==> src/rtl/gfx_mem_pkg.sv <==
// Shared definitions for the frame-buffer memory arbiter.
//   OP_WR / OP_RD  : requester operation encodings
//   arb_state_e    : arbiter state encodings
//   FB_ROW_STRIDE  : frame-buffer row stride in words
package gfx_mem_pkg;

  localparam logic OP_WR = 1'b0;
  localparam logic OP_RD = 1'b1;

  typedef enum logic {
    ARB_IDLE  = 1'b0,
    ARB_GRANT = 1'b1
  } arb_state_e;

  localparam int FB_ROW_STRIDE = 240;

endpackage

==> src/rtl/gfx_rd_tag_fifo.sv <==
// Outstanding-read tag FIFO: remembers which requester issued each read so
// returning data can be steered back to it.
//   clk, rst_        : clock, synchronous active-low reset (control only)
//   push, push_tag   : enqueue a requester index (ignored when full)
//   pop, pop_tag     : dequeue; pop_tag shows the head entry combinationally
//   full, empty      : registered occupancy flags
module gfx_rd_tag_fifo
  import gfx_mem_pkg::*;
#(
  parameter int DEPTH = 4,
  parameter int TAG_W = 2
) (
  input  logic             clk,
  input  logic             rst_,
  input  logic             push,
  input  logic [TAG_W-1:0] push_tag,
  input  logic             pop,
  output logic [TAG_W-1:0] pop_tag,
  output logic             full,
  output logic             empty
);

  localparam int PTR_W = (DEPTH > 1) ? $clog2(DEPTH) : 1;

  logic [TAG_W-1:0] mem_q [DEPTH];
  logic [TAG_W-1:0] mem_d [DEPTH];
  logic [PTR_W-1:0] wr_ptr_q, wr_ptr_d;
  logic [PTR_W-1:0] rd_ptr_q, rd_ptr_d;
  logic [PTR_W:0]   count_q, count_d;
  logic             push_ok, pop_ok;

  assign full    = (count_q == (PTR_W+1)'(DEPTH));
  assign empty   = (count_q == '0);
  assign pop_tag = mem_q[rd_ptr_q];
  assign push_ok = push & ~full;
  assign pop_ok  = pop & ~empty;

  // Pointers wrap naturally because DEPTH is a power of two.
  always_comb begin
    mem_d    = mem_q;
    wr_ptr_d = wr_ptr_q;
    rd_ptr_d = rd_ptr_q;
    count_d  = count_q;
    if (push_ok) begin
      mem_d[wr_ptr_q] = push_tag;
      wr_ptr_d        = wr_ptr_q + 1'b1;
    end
    if (pop_ok) begin
      rd_ptr_d = rd_ptr_q + 1'b1;
    end
    case ({push_ok, pop_ok})
      2'b10:   count_d = count_q + 1'b1;
      2'b01:   count_d = count_q - 1'b1;
      default: count_d = count_q;
    endcase
  end

  always_ff @(posedge clk) begin
    if (!rst_) begin
      wr_ptr_q <= '0;
      rd_ptr_q <= '0;
      count_q  <= '0;
    end else begin
      wr_ptr_q <= wr_ptr_d;
      rd_ptr_q <= rd_ptr_d;
      count_q  <= count_d;
    end
  end

  // Tag storage carries no reset; occupancy is tracked by count_q.
  always_ff @(posedge clk) begin
    mem_q <= mem_d;
  end

endmodule

==> src/rtl/gfx_mem_arbiter.sv <==
// Round-robin, burst-locked arbiter sharing one frame-buffer memory port
// among N_REQ drawing engines, with read data broadcast back by tag.
//   clk, rst_                 : clock, synchronous active-low reset
//   req_rts/rtr/wben/addr/data/op : per-requester request interface
//   bcast_data, bcast_xfc     : shared read data + one-hot owner strobe
//   mem_out_*/mem_in_rtr      : request interface towards memory
//   mem_in_rd_vld/rd_data     : read data returning from memory
//   err_spurious_rd           : sticky, read data arrived with no tag
module gfx_mem_arbiter
  import gfx_mem_pkg::*;
#(
  parameter int N_REQ     = 4,
  parameter int MAX_BURST = 256,
  parameter int RD_DEPTH  = 4
) (
  input  logic                  clk,
  input  logic                  rst_,
  input  logic [N_REQ-1:0]      req_rts,
  output logic [N_REQ-1:0]      req_rtr,
  input  logic [4*N_REQ-1:0]    req_wben,
  input  logic [16*N_REQ-1:0]   req_addr,
  input  logic [32*N_REQ-1:0]   req_data,
  input  logic [N_REQ-1:0]      req_op,
  output logic [31:0]           bcast_data,
  output logic [N_REQ-1:0]      bcast_xfc,
  output logic                  mem_out_rts,
  input  logic                  mem_in_rtr,
  output logic [3:0]            mem_out_wben,
  output logic [15:0]           mem_out_addr,
  output logic [31:0]           mem_out_data,
  output logic                  mem_out_op,
  input  logic                  mem_in_rd_vld,
  input  logic [31:0]           mem_in_rd_data,
  output logic                  err_spurious_rd
);

  localparam int GW = $clog2(N_REQ);
  localparam int BW = $clog2(MAX_BURST) + 1;

  arb_state_e      state_q, state_d;
  logic [GW-1:0]   grant_idx_q, grant_idx_d;
  logic [GW-1:0]   rr_ptr_q, rr_ptr_d;
  logic [BW-1:0]   beat_cnt_q, beat_cnt_d;
  logic            err_q, err_d;

  logic            in_grant, block, xfc, tag_push, tag_pop;
  logic            tag_full, tag_empty;
  logic [GW-1:0]   pop_tag;
  logic            sel_found;
  logic [GW-1:0]   sel_idx;
  int              g;

  function automatic logic [GW-1:0] next_idx(input logic [GW-1:0] idx);
    if (int'(idx) == N_REQ - 1) return '0;
    return idx + 1'b1;
  endfunction

  assign g = int'(grant_idx_q);

  // First pending requester at or above rr_ptr, wrapping around.
  always_comb begin
    int idx;
    idx       = 0;
    sel_found = 1'b0;
    sel_idx   = '0;
    for (int k = 0; k < N_REQ; k++) begin
      idx = int'(rr_ptr_q) + k;
      if (idx >= N_REQ) idx = idx - N_REQ;
      if (!sel_found && req_rts[idx]) begin
        sel_found = 1'b1;
        sel_idx   = GW'(idx);
      end
    end
  end

  // Reads stall on the registered full flag even if a pop frees a slot now.
  assign in_grant = (state_q == ARB_GRANT);
  assign block    = in_grant & (req_op[g] == OP_RD) & tag_full;
  assign mem_out_rts  = in_grant & req_rts[g] & ~block;
  assign mem_out_wben = in_grant ? req_wben[4*g +: 4]   : '0;
  assign mem_out_addr = in_grant ? req_addr[16*g +: 16] : '0;
  assign mem_out_data = in_grant ? req_data[32*g +: 32] : '0;
  assign mem_out_op   = in_grant ? req_op[g]            : 1'b0;
  assign req_rtr      = (in_grant & mem_in_rtr & ~block) ? (N_REQ'(1) << grant_idx_q) : '0;
  assign xfc          = mem_out_rts & mem_in_rtr;

  assign tag_push   = xfc & (mem_out_op == OP_RD);
  assign tag_pop    = mem_in_rd_vld & ~tag_empty;
  assign bcast_data = tag_pop ? mem_in_rd_data : '0;
  assign bcast_xfc  = tag_pop ? (N_REQ'(1) << pop_tag) : '0;
  assign err_spurious_rd = err_q;

  gfx_rd_tag_fifo #(
    .DEPTH (RD_DEPTH),
    .TAG_W (GW)
  ) u_tag_fifo (
    .clk      (clk),
    .rst_     (rst_),
    .push     (tag_push),
    .push_tag (grant_idx_q),
    .pop      (tag_pop),
    .pop_tag  (pop_tag),
    .full     (tag_full),
    .empty    (tag_empty)
  );

  always_comb begin
    state_d     = state_q;
    grant_idx_d = grant_idx_q;
    rr_ptr_d    = rr_ptr_q;
    beat_cnt_d  = beat_cnt_q;
    err_d       = err_q | (mem_in_rd_vld & tag_empty);
    case (state_q)
      ARB_IDLE: begin
        if (sel_found) begin
          state_d     = ARB_GRANT;
          grant_idx_d = sel_idx;
          beat_cnt_d  = '0;
        end
      end
      ARB_GRANT: begin
        if (xfc) beat_cnt_d = beat_cnt_q + 1'b1;
        // Hand the pointer past the releasing requester so it queues behind others.
        if (!req_rts[g] || (xfc && beat_cnt_q == BW'(MAX_BURST - 1))) begin
          state_d  = ARB_IDLE;
          rr_ptr_d = next_idx(grant_idx_q);
        end
      end
      default: state_d = ARB_IDLE;
    endcase
  end

  always_ff @(posedge clk) begin
    if (!rst_) begin
      state_q     <= ARB_IDLE;
      grant_idx_q <= '0;
      rr_ptr_q    <= '0;
      beat_cnt_q  <= '0;
      err_q       <= 1'b0;
    end else begin
      state_q     <= state_d;
      grant_idx_q <= grant_idx_d;
      rr_ptr_q    <= rr_ptr_d;
      beat_cnt_q  <= beat_cnt_d;
      err_q       <= err_d;
    end
  end

endmodule

==> config.mk <==
export PLATFORM = asap7
export DESIGN_NAME = gfx_mem_arbiter
export DESIGN_NICKNAME = d
export VERILOG_FILES = /design/src/rtl/gfx_mem_pkg.sv /design/src/rtl/gfx_rd_tag_fifo.sv /design/src/rtl/gfx_mem_arbiter.sv
export SDC_FILE = /design/constraint.sdc
export NUM_CORES = 1
export LEC_CHECK = 0
export ABC_CLOCK_PERIOD_IN_PS = 565
export BUFFER_PORTS_ARGS = -buffer_cell BUFx2_ASAP7_75t_R
export CAP_MARGIN = 20
export CORE_UTILIZATION = 49
export CORNER = BC
export DETAILED_ROUTE_END_ITERATION = 6
export PLACE_DENSITY = 0.9
export SYNTH_ARGS = -nofsm -noshare
export SYNTH_HDL_FRONTEND = slang
export SYNTH_SLANG_ARGS = --single-unit
==> constraint.sdc <==
# times in ps, capacitances in fF
create_clock -name clk -period 565 [get_ports clk]
set_input_delay 56.5 -clock clk [delete_from_list [all_inputs] [get_ports clk]]
set_output_delay 56.5 -clock clk [all_outputs]
set_load 2 [all_outputs]
-- Yosys cells after proc, flatten, opt, wreduce, memory -nomap -nowiden
Index checks and enable logic that the tools add are counted.
- bits in registers: 30
- bits in latches: 0
- memory bits (writable): 0
- bits in read-only memories: 0
- input bits: 252
- memories kept: 0
- add/sub/neg operators: 13
- $mul: 0
- div/mod/pow operators: 0
- order comparisons: 12
- eq/ne operators: 7
- shift operators: 5
- muxes and demuxes: 53
- bitwise gates (word level): 19
- reductions and logical operators: 15
- operator list (kind ; count):
    two-way mux 32 bit ; 6
    < comparator 32 x 4 -> 1 bit, second input constant ; 4
    indexed part select 128 x 8 -> 32 bit ; 1
    indexed part select 64 x 7 -> 16 bit ; 1
    two-way mux 1 bit ; 20
    two-way mux 2 bit ; 9
    two-way mux 9 bit ; 2
    case mux 9 bit (2 select lines) ; 1
    two-way mux 16 bit ; 1
    indexed part select 16 x 5 -> 4 bit ; 1
    greater-or-equal comparator 3 bit, second input constant ; 5
    bitwise AND 1 bit ; 12
    binary-select mux 1 bit (select 2 bit) ; 6
    two-way mux 4 bit ; 3
    subtractor 3 x 3 -> 4 bit, second input constant ; 3
    adder 9 x 1 -> 9 bit, second input constant ; 1
    equality test 9 x 8 -> 1 bit, second input constant ; 1
    bitwise mux 8 bit ; 1
    left shift 1 x 2 -> 4 bit, first input constant ; 2
    adder 2 x 1 -> 2 bit, second input constant ; 3
    adder 2 x 2 -> 3 bit, second input constant ; 2
    NOT 2 -> 3 bit ; 2
    case mux 3 bit (2 select lines) ; 1
    AND reduction 2 bit ; 3
    22 further kinds ; 33

-- Longest topological paths before layout
Gate-level depths: netlist of run 1.
- depth after elaboration: 17
- gate-level depth with buffers: 8
- gate-level depth less buffers: 5

-- Cells and area by module
Synthesis of run 1 repeated with hierarchy kept, for this count alone.
- cells, all modules: 638
- area total of the unflattened synthesis: 64.298 um^2
- by module, submodules not included (module ; times used ; cells an instance ; area an instance (um^2)):
    gfx_mem_arbiter ; 1 ; 541 ; 52.328
    gfx_rd_tag_fifo ; 1 ; 97 ; 11.970

-- Least setup slack after synthesis of run 1
Ideal clock, no wire load.
- kind: register to output
- start point: register grant_idx_q[0]
- end point: output port mem_out_addr[0]
- arrival: 177.2 ps
- data required time: 508.5 ps
- setup slack: 331.3 ps
- stages on the path, launching flop included: 8
- path buffers: 4
- cells stage by stage: DFFHQNx1 BUFx6f BUFx3 INVx1 BUFx2 BUFx2 AO21x1 OA211x2
- cells in the longest elaborated chain, start to end: 2
- RTL lines (element ; line ; RTL):
    from (decl) ; gfx_mem_arbiter.sv:41 ; logic [GW-1:0] grant_idx_q, grant_idx_d;
    from (signal assigned) ; gfx_mem_arbiter.sv:142 ; grant_idx_q <= grant_idx_d;
    indexed part select 64 x 7 -> 16 bit ; gfx_mem_arbiter.sv:81 ; assign mem_out_addr = in_grant ? req_addr[16*g +: 16] : '0;
    two-way mux 16 bit ; gfx_mem_arbiter.sv:81 ;
    to (decl) ; gfx_mem_arbiter.sv:29 ; output logic [15:0] mem_out_addr,
Every way passes these cells.

-- Worst setup path in the final report of run 1
Ends and elaborated chain as after synthesis.

==> flow_metrics.tcl, run 1 <==
set metrics [dict create \
    status "finished, final reports clean" \
    internal_power_uw 369 \
    design_area_um2 90.4 \
    route.m4.wl_um 418 \
    std_cell_rows 42 \
    yosysMostFrequentCell "AND2x2" \
    rsz0062_at_grt "false" \
    drv_slew 0 \
    gp_congestion 0.608 \
    utilization_pct 69.0 \
    diodes 0 \
    yosys_warnings 1 \
    start_util_pct 50.3 \
    vias 7113 \
    yosysTopAreaCell "AND2x2" \
    worst_r2r_endpoint "u_tag_fifo.mem_q[0]$_DFFE_PP_" \
    crit_type "reg -> out" \
    die_w_um 13.6 \
    setup-tns-final_ps 0 \
    root_buffer "BUFx4" \
    p_per_area_nw_per_um2 6350 \
    whs_path_depth 1 \
    die_height_um 13.6 \
    synth.area.top_cells "AND2x2, AO21x1, DFFHQNx1, OA211x2, OR2x2" \
    grt_pass1_wl_um 3120 \
    setup.worst_path.start "grant_idx_q[0]$_SDFFE_PN0P_" \
    worst-path-max-fanout 62 \
    cts_sinks 30 \
    clkPwrFrac_pct 16.0 \
    first_pass_iters 4 \
    synth-seq-area-share_pct 13.3 \
    worst_pin_slew_ps 213 \
    hold_path_end "u_tag_fifo.mem_q[6]$_DFFE_PP_" \
    clock_latency_ps 41 \
    synth.distinct_cells 33 \
    cts_resized 0 \
    timing.rr.start "grant_idx_q[1]$_SDFFE_PN0P_" \
    ff2ff_setup_slack_ps 226 \
    ir_drop_v 0.00248 \
    rr_worst_depth 5 \
    coreArea_um2 131 \
    grt_pass1_vias 6788 \
    cts-buffers-inserted 5 \
    synth_common_cells "AND2x2, AO21x1, OA211x2" \
    syn_area_um2 65.9 \
    maxSlewHeadroom_pct 33.5 \
    p_sw_share_pct 35.7 \
    synth_ff_type "DFFHQNx1" \
    synth-seq-cells 30 \
    layout.nets 1189 \
    synthArstFlopShare_pct 0 \
    grt_max_degree 91 \
    cts_tree "done" \
    critical_path.endpoint_type "output port" \
    placed_cell_area_um2 89.1 \
    hpwl_um 1690 \
    finClkSkew_ps 1.85 \
    wirelength_um 2070 \
    antenna_left 0 \
    min_from "u_tag_fifo.mem_q[6]$_DFFE_PP_" \
    netlist_instances 644 \
    overflow 0 \
    drive_gt1_share_pct 69.5 \
    cts_setup_buffers 0 \
    port_buffers 346 \
    area_growth_pct 37.2 \
    htreeDepth 2 \
    track_usage_pct 13.1 \
    m3_length_um 882 \
    seq_power_share_pct 20.7 \
    clock.fmax_mhz 2400 \
    worstPathRequired_ps 508 \
    p_sw_uw 205 \
    power_leakage_nw 63.1 \
    drv_cap 0 \
    hold_path.class "reg -> reg" \
    ios 347 \
    routed_via_density 6.96 \
    hold_viol_final 0 \
    cp.arrival_ps 360 \
    path_clk_slew_ps 16 \
    drcViolationCount 0 \
    clk_path_buf_depth 2 \
    setup_violations 0 \
    holdBufCountCts 0 \
    drt_iter0_markers 252 \
    synth_top_area_share_pct 19.3 \
    fin_crit_sh_pct 73.8 \
    syn_area_per_cell_um2 0.102 \
    dieArea_um2 185 \
    syn-num-nets 896 \
    combPwrFrac_pct 63.3 \
    wire_per_inst_um 2.03 \
    min_period_ps 417 \
    startpoint_type "register" \
    wl_m2_um 574 \
]
==> worst max-delay path by stage <==
stage | slack (ps) | cells after the start | endpoint
5_1_grt | 148 | 6 | mem_out_wben[3]
4_1_cts | 157 | 5 | req_rtr[1]
2_1_floorplan | 331 | 7 | mem_out_addr[0]
3_3_place_gp | 202 | 5 | req_rtr[0]
6_report | 148 | 6 | mem_out_addr[0]
3_5_place_dp | 203 | 5 | req_rtr[1]
==> power by group through the flow <==
stage | Combinational [mW] | Sequential [mW] | Clock [mW]
global placement | 0.357 | 0.122 | 0
CTS | 0.363 | 0.119 | 0.0916
detailed placement | 0.362 | 0.122 | 0
finish | 0.363 | 0.119 | 0.0918
global route | 0.377 | 0.120 | 0.0940
floorplan | 0.284 | 0.109 | 0
==> area by class of cell <==
| type | instances | area (um^2) |
|---|---|---|
| inverter | 36 | 1.62 |
| timing repair buffer | 351 | 25.9 |
| clock buffer | 8 | 1.30 |
| multi-input combinational | 513 | 50.4 |
| sequential | 30 | 8.76 |
| tap | 84 | 2.45 |
| fill | 711 | 40.7 |
==> metal layers <==
layer,share of wire (%),track usage (%)
M2,28,22.6
M3,43,24.5
M4,20,11.3
M5,9.3,6.64
M6,0.048,0
M7,0,0
==> worst max-delay path, cell delays in order, from the launching register on <==
cell and delay (ps):
DFFHQNx2 86, INVx2 68, BUFx6f 37, AO21x1 33
OR2x2 16, OA211x2 24, BUFx2 17
==> kinds of logic (layout without fill, tap and decap cells) <==
group | after synthesis | count (layout) | share of synthesized area (%)
buf+inv | 101 | 395 | 10.2
simple gates | 281 | 281 | 38.6
flops | 30 | 30 | 13.3
xor+xnor | 3 | 3 | 0.730
compound gates | 229 | 229 | 37.1
==> cell usage in the layout (no fill, tap or decap), types with 5 or more instances in the layout <==
cell type    n
BUFx4        5
OR2x2       55
OR3x1        8
AND2x2     145
AO21x1     120
BUFx2      346
DFFHQNx1    29
AOI21x1     12
NAND2x1      9
OA21x2       7
AND3x1      21
OR4x1        9
INVx1       34
NOR2x1      10
OA211x2     69
AND5x1      13
AND4x1       5
AO211x2      8
==> metrics by stage <==
stage / hold slack [ps] / worst slack (ps) / power, mW / cells
floorplan: 35.2 / 331 / 0.393 / 644
global placement: 36.1 / 202 / 0.479 / 1013
detailed placement: 36.6 / 203 / 0.484 / 1014
CTS: 36.8 / 157 / 0.573 / 1022
global route: 38.5 / 148 / 0.592 / 1022
finish: 36.6 / 148 / 0.574 / 1022
==> sequential cells by signal (all words and copies together), names as in the netlist <==
register	cells
u_tag_fifo.rd_ptr_q	2
u_tag_fifo.mem_q	8
u_tag_fifo.count_q	3
err_spurious_rd	1
grant_idx_q	2
beat_cnt_q	9
u_tag_fifo.wr_ptr_q	2
in_grant	1
rr_ptr_q	2
Note: power is estimated with default switching activity, not from simulation.
==> inputs of run 2 (changes only) <==
--- a/config.mk
+++ b/config.mk
@@ -5,13 +5,13 @@
 export SDC_FILE = /design/constraint.sdc
 export NUM_CORES = 1
 export LEC_CHECK = 0
-export ABC_CLOCK_PERIOD_IN_PS = 565
+export ABC_CLOCK_PERIOD_IN_PS = 360
 export BUFFER_PORTS_ARGS = -buffer_cell BUFx2_ASAP7_75t_R
 export CAP_MARGIN = 20
-export CORE_UTILIZATION = 49
+export CORE_UTILIZATION = 41
 export CORNER = BC
 export DETAILED_ROUTE_END_ITERATION = 6
-export PLACE_DENSITY = 0.9
+export PLACE_DENSITY = 0.8
 export SYNTH_ARGS = -nofsm -noshare
 export SYNTH_HDL_FRONTEND = slang
 export SYNTH_SLANG_ARGS = --single-unit
==> constraint.sdc (replaced) <==
# times in ps, capacitances in fF
create_clock -name clk -period 360 [get_ports clk]
set_input_delay 36 -clock clk [delete_from_list [all_inputs] [get_ports clk]]
set_output_delay 36 -clock clk [all_outputs]
set_load 2 [all_outputs]
==> flow_metrics.tcl, run 2 (same netlist as run 1, synthesis figures left out) <==
set metrics [dict create \
    power_uw 862 \
    drcViolationCount 0 \
    worst_pin_slew_ps 134 \
    critical_path.endpoint_type "output port" \
    cts-buffers-inserted 5 \
    gp_congestion 0.599 \
    htreeDepth 2 \
    final_cell_mix "BUFx2, AND2x2, AO21x1, OA211x2, OR2x2" \
    rsz0062_at_grt "false" \
    first_pass_iters 3 \
    diodes 0 \
    clk_path_buf_depth 2 \
    clock.fmax_mhz 2970 \
    overflow 0 \
    placed_cells_incl_taps 1027 \
    largest_register_ffs 9 \
    grt_pass1_wl_um 3090 \
    top_register "beat_cnt_q" \
    drv_cap 0 \
    fin_cells 1035 \
    clock_latency_ps 41 \
    ios 347 \
    fin_crit_sh_pct 93.4 \
    dieArea_um2 215 \
    coreArea_um2 157 \
    layout.nets 1194 \
    wire_per_inst_um 1.98 \
    status "finished, final reports clean" \
    setup-tns-final_ps 0 \
    cts_setup_buffers 0 \
    grt_pass1_vias 6580 \
    path_clk_slew_ps 15 \
    timing.final.ws_setup_ps 23.7 \
    hpwl_um 1700 \
    die_w_um 14.7 \
    hold_path.class "in -> reg" \
    worst-path-max-fanout 37 \
    ir_drop_v 0.00310 \
    hold_viol_final 0 \
    dp_slack_ps 81.0 \
    track_usage_pct 11.0 \
    drt_iter0_markers 232 \
    antenna_left 0 \
    power_leakage_nw 63.2 \
    maxSlewHeadroom_pct 58.0 \
    start_util_pct 42.0 \
    p_per_area_nw_per_um2 9500 \
    crit_type "reg -> out" \
    worstPathRequired_ps 324 \
    drv_slew 0 \
    die_height_um 14.7 \
    grt_max_degree 58 \
    setup_violations 0 \
    area_growth_pct 37.7 \
    cts_tree "done" \
    holdBufCountCts 0 \
    port_buffers 346 \
    root_buffer "BUFx4" \
    finClkSkew_ps 2.10 \
    wirelength_um 2050 \
    startpoint_type "register" \
    min_period_ps 336 \
    routed_via_density 6.72 \
    final_common_cell "BUFx2" \
    cts_sinks 30 \
    vias 6957 \
    largestRegisters "beat_cnt_q x9, u_tag_fifo.mem_q x8, u_tag_fifo.count_q x3" \
    std_cell_rows 46 \
    cts_resized 0 \
    drive_gt1_share_pct 69.7 \
    cp.arrival_ps 300 \
]
## run 2: cell count changes in the layout (fill, tap and decap cells not counted)
cell	change
BUFx2	+1
BUFx24	-1
BUFx3	+4
BUFx12	-1
BUFx6f	+1
BUFx10	+1
## run 2: layer usage
layer | wire [um] | vias up | global-route usage (%)
M4 | 405 | 175 | 9.38
M1 | - | 2851 | -
M7 | 0 | - | 0
M3 | 852 | 560 | 20.3
M2 | 598 | 3367 | 19.0
M5 | 194 | 2 | 5.70
M6 | 0 | 2 | 0
## run 2: report_power, final
| group | switching (mW) | internal, mW |
|---|---|---|
| registers | 0.0260 | 0.156 |
| clock network | 0.0441 | 0.0619 |
| logic | 0.247 | 0.327 |
| total | 0.317 | 0.545 |
## run 2: path summary, 6_finish.rpt
kind              slack, ps                          start  cells after the start                            endpoint
hold / removal           22                  mem_in_rd_vld                      3  u_tag_fifo.count_q[2]$_SDFFE_PN0P_
setup reg to reg        102    grant_idx_q[0]$_SDFFE_PN0P_                      5          beat_cnt_q[4]$_SDFFE_PN0P_
hold reg to reg          36  u_tag_fifo.mem_q[7]$_DFFE_PP_                      1       u_tag_fifo.mem_q[7]$_DFFE_PP_
setup / recovery         24    grant_idx_q[0]$_SDFFE_PN0P_                      6                    mem_out_addr[10]
## run 2: critical path, stage by stage, from the launching register on
cell and delay, ps:
DFFHQNx2 73, INVx2 45, BUFx6f 34, AO21x1 24
OR2x2 16, OA211x2 25, BUFx2 17
## run 2: stage by stage
stage | util [%] | area [um^2] | hold WS, ps
after global routing | 57.8 | 90.7 | 22.5
after detailed placement | 57.2 | 89.8 | 36.4
after CTS | 57.8 | 90.7 | 21.2
after floorplan | - | 65.9 | 35.2
final | 57.8 | 90.7 | 21.6
after global placement | 57.1 | 89.6 | 36.0
## run 2: layout make-up
cell class | instances | area, um^2
fill | 912 | 66.2
multi-input combinational | 513 | 50.4
timing repair buffer | 356 | 26.3
sequential | 30 | 8.76
tap | 92 | 2.68
inverter | 36 | 1.62
clock buffer | 8 | 0.933
==> inputs of run 3 (changes only) <==
--- a/config.mk
+++ b/config.mk
@@ -12,6 +12,7 @@
 export CORNER = BC
 export DETAILED_ROUTE_END_ITERATION = 6
 export PLACE_DENSITY = 0.8
+export SETUP_SLACK_MARGIN = 50.0
 export SYNTH_ARGS = -nofsm -noshare
 export SYNTH_HDL_FRONTEND = slang
 export SYNTH_SLANG_ARGS = --single-unit
==> flow_metrics.tcl, run 3 (same netlist as run 1, synthesis figures left out) <==
set metrics [dict create \
    fin_crit_sh_pct 83.4 \
    drcViolationCount 0 \
    largest_register_ffs 9 \
    largestRegisters "beat_cnt_q x9, u_tag_fifo.mem_q x8, u_tag_fifo.count_q x3" \
    setup-tns-final_ps 0 \
    crit_family "flip-flops" \
    cp.arrival_ps 264 \
    cts_sinks 30 \
    internal_power_uw 546 \
    cts-buffers-inserted 5 \
    drive_gt1_share_pct 69.8 \
    grt_pass1_wl_um 3090 \
    ios 347 \
    power_leakage_nw 63.8 \
    htreeDepth 2 \
    combPwrFrac_pct 66.9 \
    hold_path.class "in -> reg" \
    final_common_cell "BUFx2" \
    p_per_area_nw_per_um2 9490 \
    crit_buf_inv 2 \
    start_util_pct 42.0 \
    worstPathRequired_ps 324 \
    std_cell_rows 46 \
    fillers 908 \
    port_buffers 346 \
    drt_iter0_markers 233 \
    cts_tree "done" \
    grt_max_degree 58 \
    die_height_um 14.7 \
    first_pass_iters 3 \
    crit_path_max_incr_delay_ps 60 \
    clock.fmax_mhz 3330 \
    timing.hold.ws_ps 21.5 \
    diodes 0 \
    track_usage_pct 11.0 \
    wire_per_inst_um 1.99 \
    worst_pin_slew_ps 129 \
    path_clk_slew_ps 15 \
    startpoint_type "register" \
    area_growth_pct 38.2 \
    antenna_left 0 \
    wl_m2_um 602 \
    dp_slack_ps 81.0 \
    power_uw 865 \
    root_buffer "BUFx4" \
    crit_type "reg -> out" \
    hold_viol_final 0 \
    final_cell_mix "BUFx2, AND2x2, AO21x1, OA211x2, OR2x2" \
    coreArea_um2 157 \
    ir_drop_v 0.00312 \
    min_period_ps 300 \
    holdBufCountCts 0 \
    vias 6973 \
    dieArea_um2 215 \
    maxSlewHeadroom_pct 59.6 \
    status "finished, final reports clean" \
    timing.final.ws_setup_ps 59.8 \
    rsz0062_at_grt "false" \
    cp_slowest_cell "DFFHQNx3" \
    drv_slew 0 \
    m3_length_um 867 \
    setup_violations 0 \
    layout.nets 1197 \
    drv_cap 0 \
    grt_pass1_vias 6587 \
    hpwl_um 1700 \
    overflow 0 \
    clk_path_buf_depth 2 \
    p_sw_uw 318 \
    seq_power_share_pct 20.8 \
    p_sw_share_pct 36.8 \
    cp_cell_sequence "BUFx4f -> AND2x2 -> AO21x1 -> OR2x2 -> OA211x2 -> BUFx2" \
    routed_via_density 6.72 \
    route.m4.wl_um 400 \
    critical_path.endpoint_type "output port" \
    clkPwrFrac_pct 12.3 \
    die_w_um 14.7 \
    clock_latency_ps 40 \
    utilization_pct 58.0 \
    gp_congestion 0.599 \
    finClkSkew_ps 2.13 \
    worst-path-max-fanout 57 \
    top_register "beat_cnt_q" \
    wirelength_um 2070 \
]
==> run 3: changes by cell type in the layout (fill, tap and decap cells not counted) <==
cell,before,now
BUFx3,7,8
INVx3,1,2
BUFx4f,1,3
INVx2,1,0
DFFHQNx2,1,0
DFFHQNx3,0,1
==> run 3: worst paths after layout <==
path,from,slack (ps),endpoint,depth (start not counted)
setup / recovery,grant_idx_q[0]$_SDFFE_PN0P_,60,mem_out_data[18],6
hold / removal,mem_in_rd_vld,21,u_tag_fifo.count_q[2]$_SDFFE_PN0P_,3
setup reg to reg,grant_idx_q[0]$_SDFFE_PN0P_,113,u_tag_fifo.count_q[1]$_SDFFE_PN0P_,6
hold reg to reg,u_tag_fifo.mem_q[7]$_DFFE_PP_,36,u_tag_fifo.mem_q[7]$_DFFE_PP_,1
==> run 3: worst min-delay path: cells and delay by family <==
kind            cells  cell delay [ps]
simple gates        1               13
buf+inv             1               12
compound gates      1               12
==> run 3: final cells by class <==
type                    count  area [um^2]  area share, %
multi-input cells         513         50.4           55.3
repair buffers            359         26.7           29.3
flip-flops and latches     30         8.78           9.64
well taps                  92         2.68           2.95
inverters                  36         1.63           1.79
clock buffers               8        0.933           1.02
==> run 3: metal layers <==
metal	global-route usage [%]	vias up	part of all wire (%)
M1	-	2857	-
M2	19.0	3398	29
M3	20.3	541	42
M4	9.38	173	19
M5	5.70	2	9.4
M6	0	2	0
M7	0	-	0
==> run 3: per-stage QoR <==
step / instance area, um^2 / cells
floorplan: 65.9 / 644
global placement: 89.6 / 1026
detailed placement: 89.8 / 1027
CTS: 90.8 / 1035
global route: 91.1 / 1038
finish: 91.1 / 1038
==> run 3: power by group through the flow <==
stage	clock, mW	combinational, mW	sequential (mW)
CTS	0.107	0.576	0.182
global placement	0	0.569	0.186
finish	0.106	0.578	0.180
global route	0.110	0.602	0.181
detailed placement	0	0.575	0.186
floorplan	0	0.445	0.172
==> run 3: timing repair <==
| item | in CTS | in global routing |
|---|---|---|
| gates resized for setup | 4 | 0 |
| endpoints found under the hold margin | 0 | 0 |
| setup buffers | 0 | 3 |
| setup endpoints to repair | 41 | 38 |
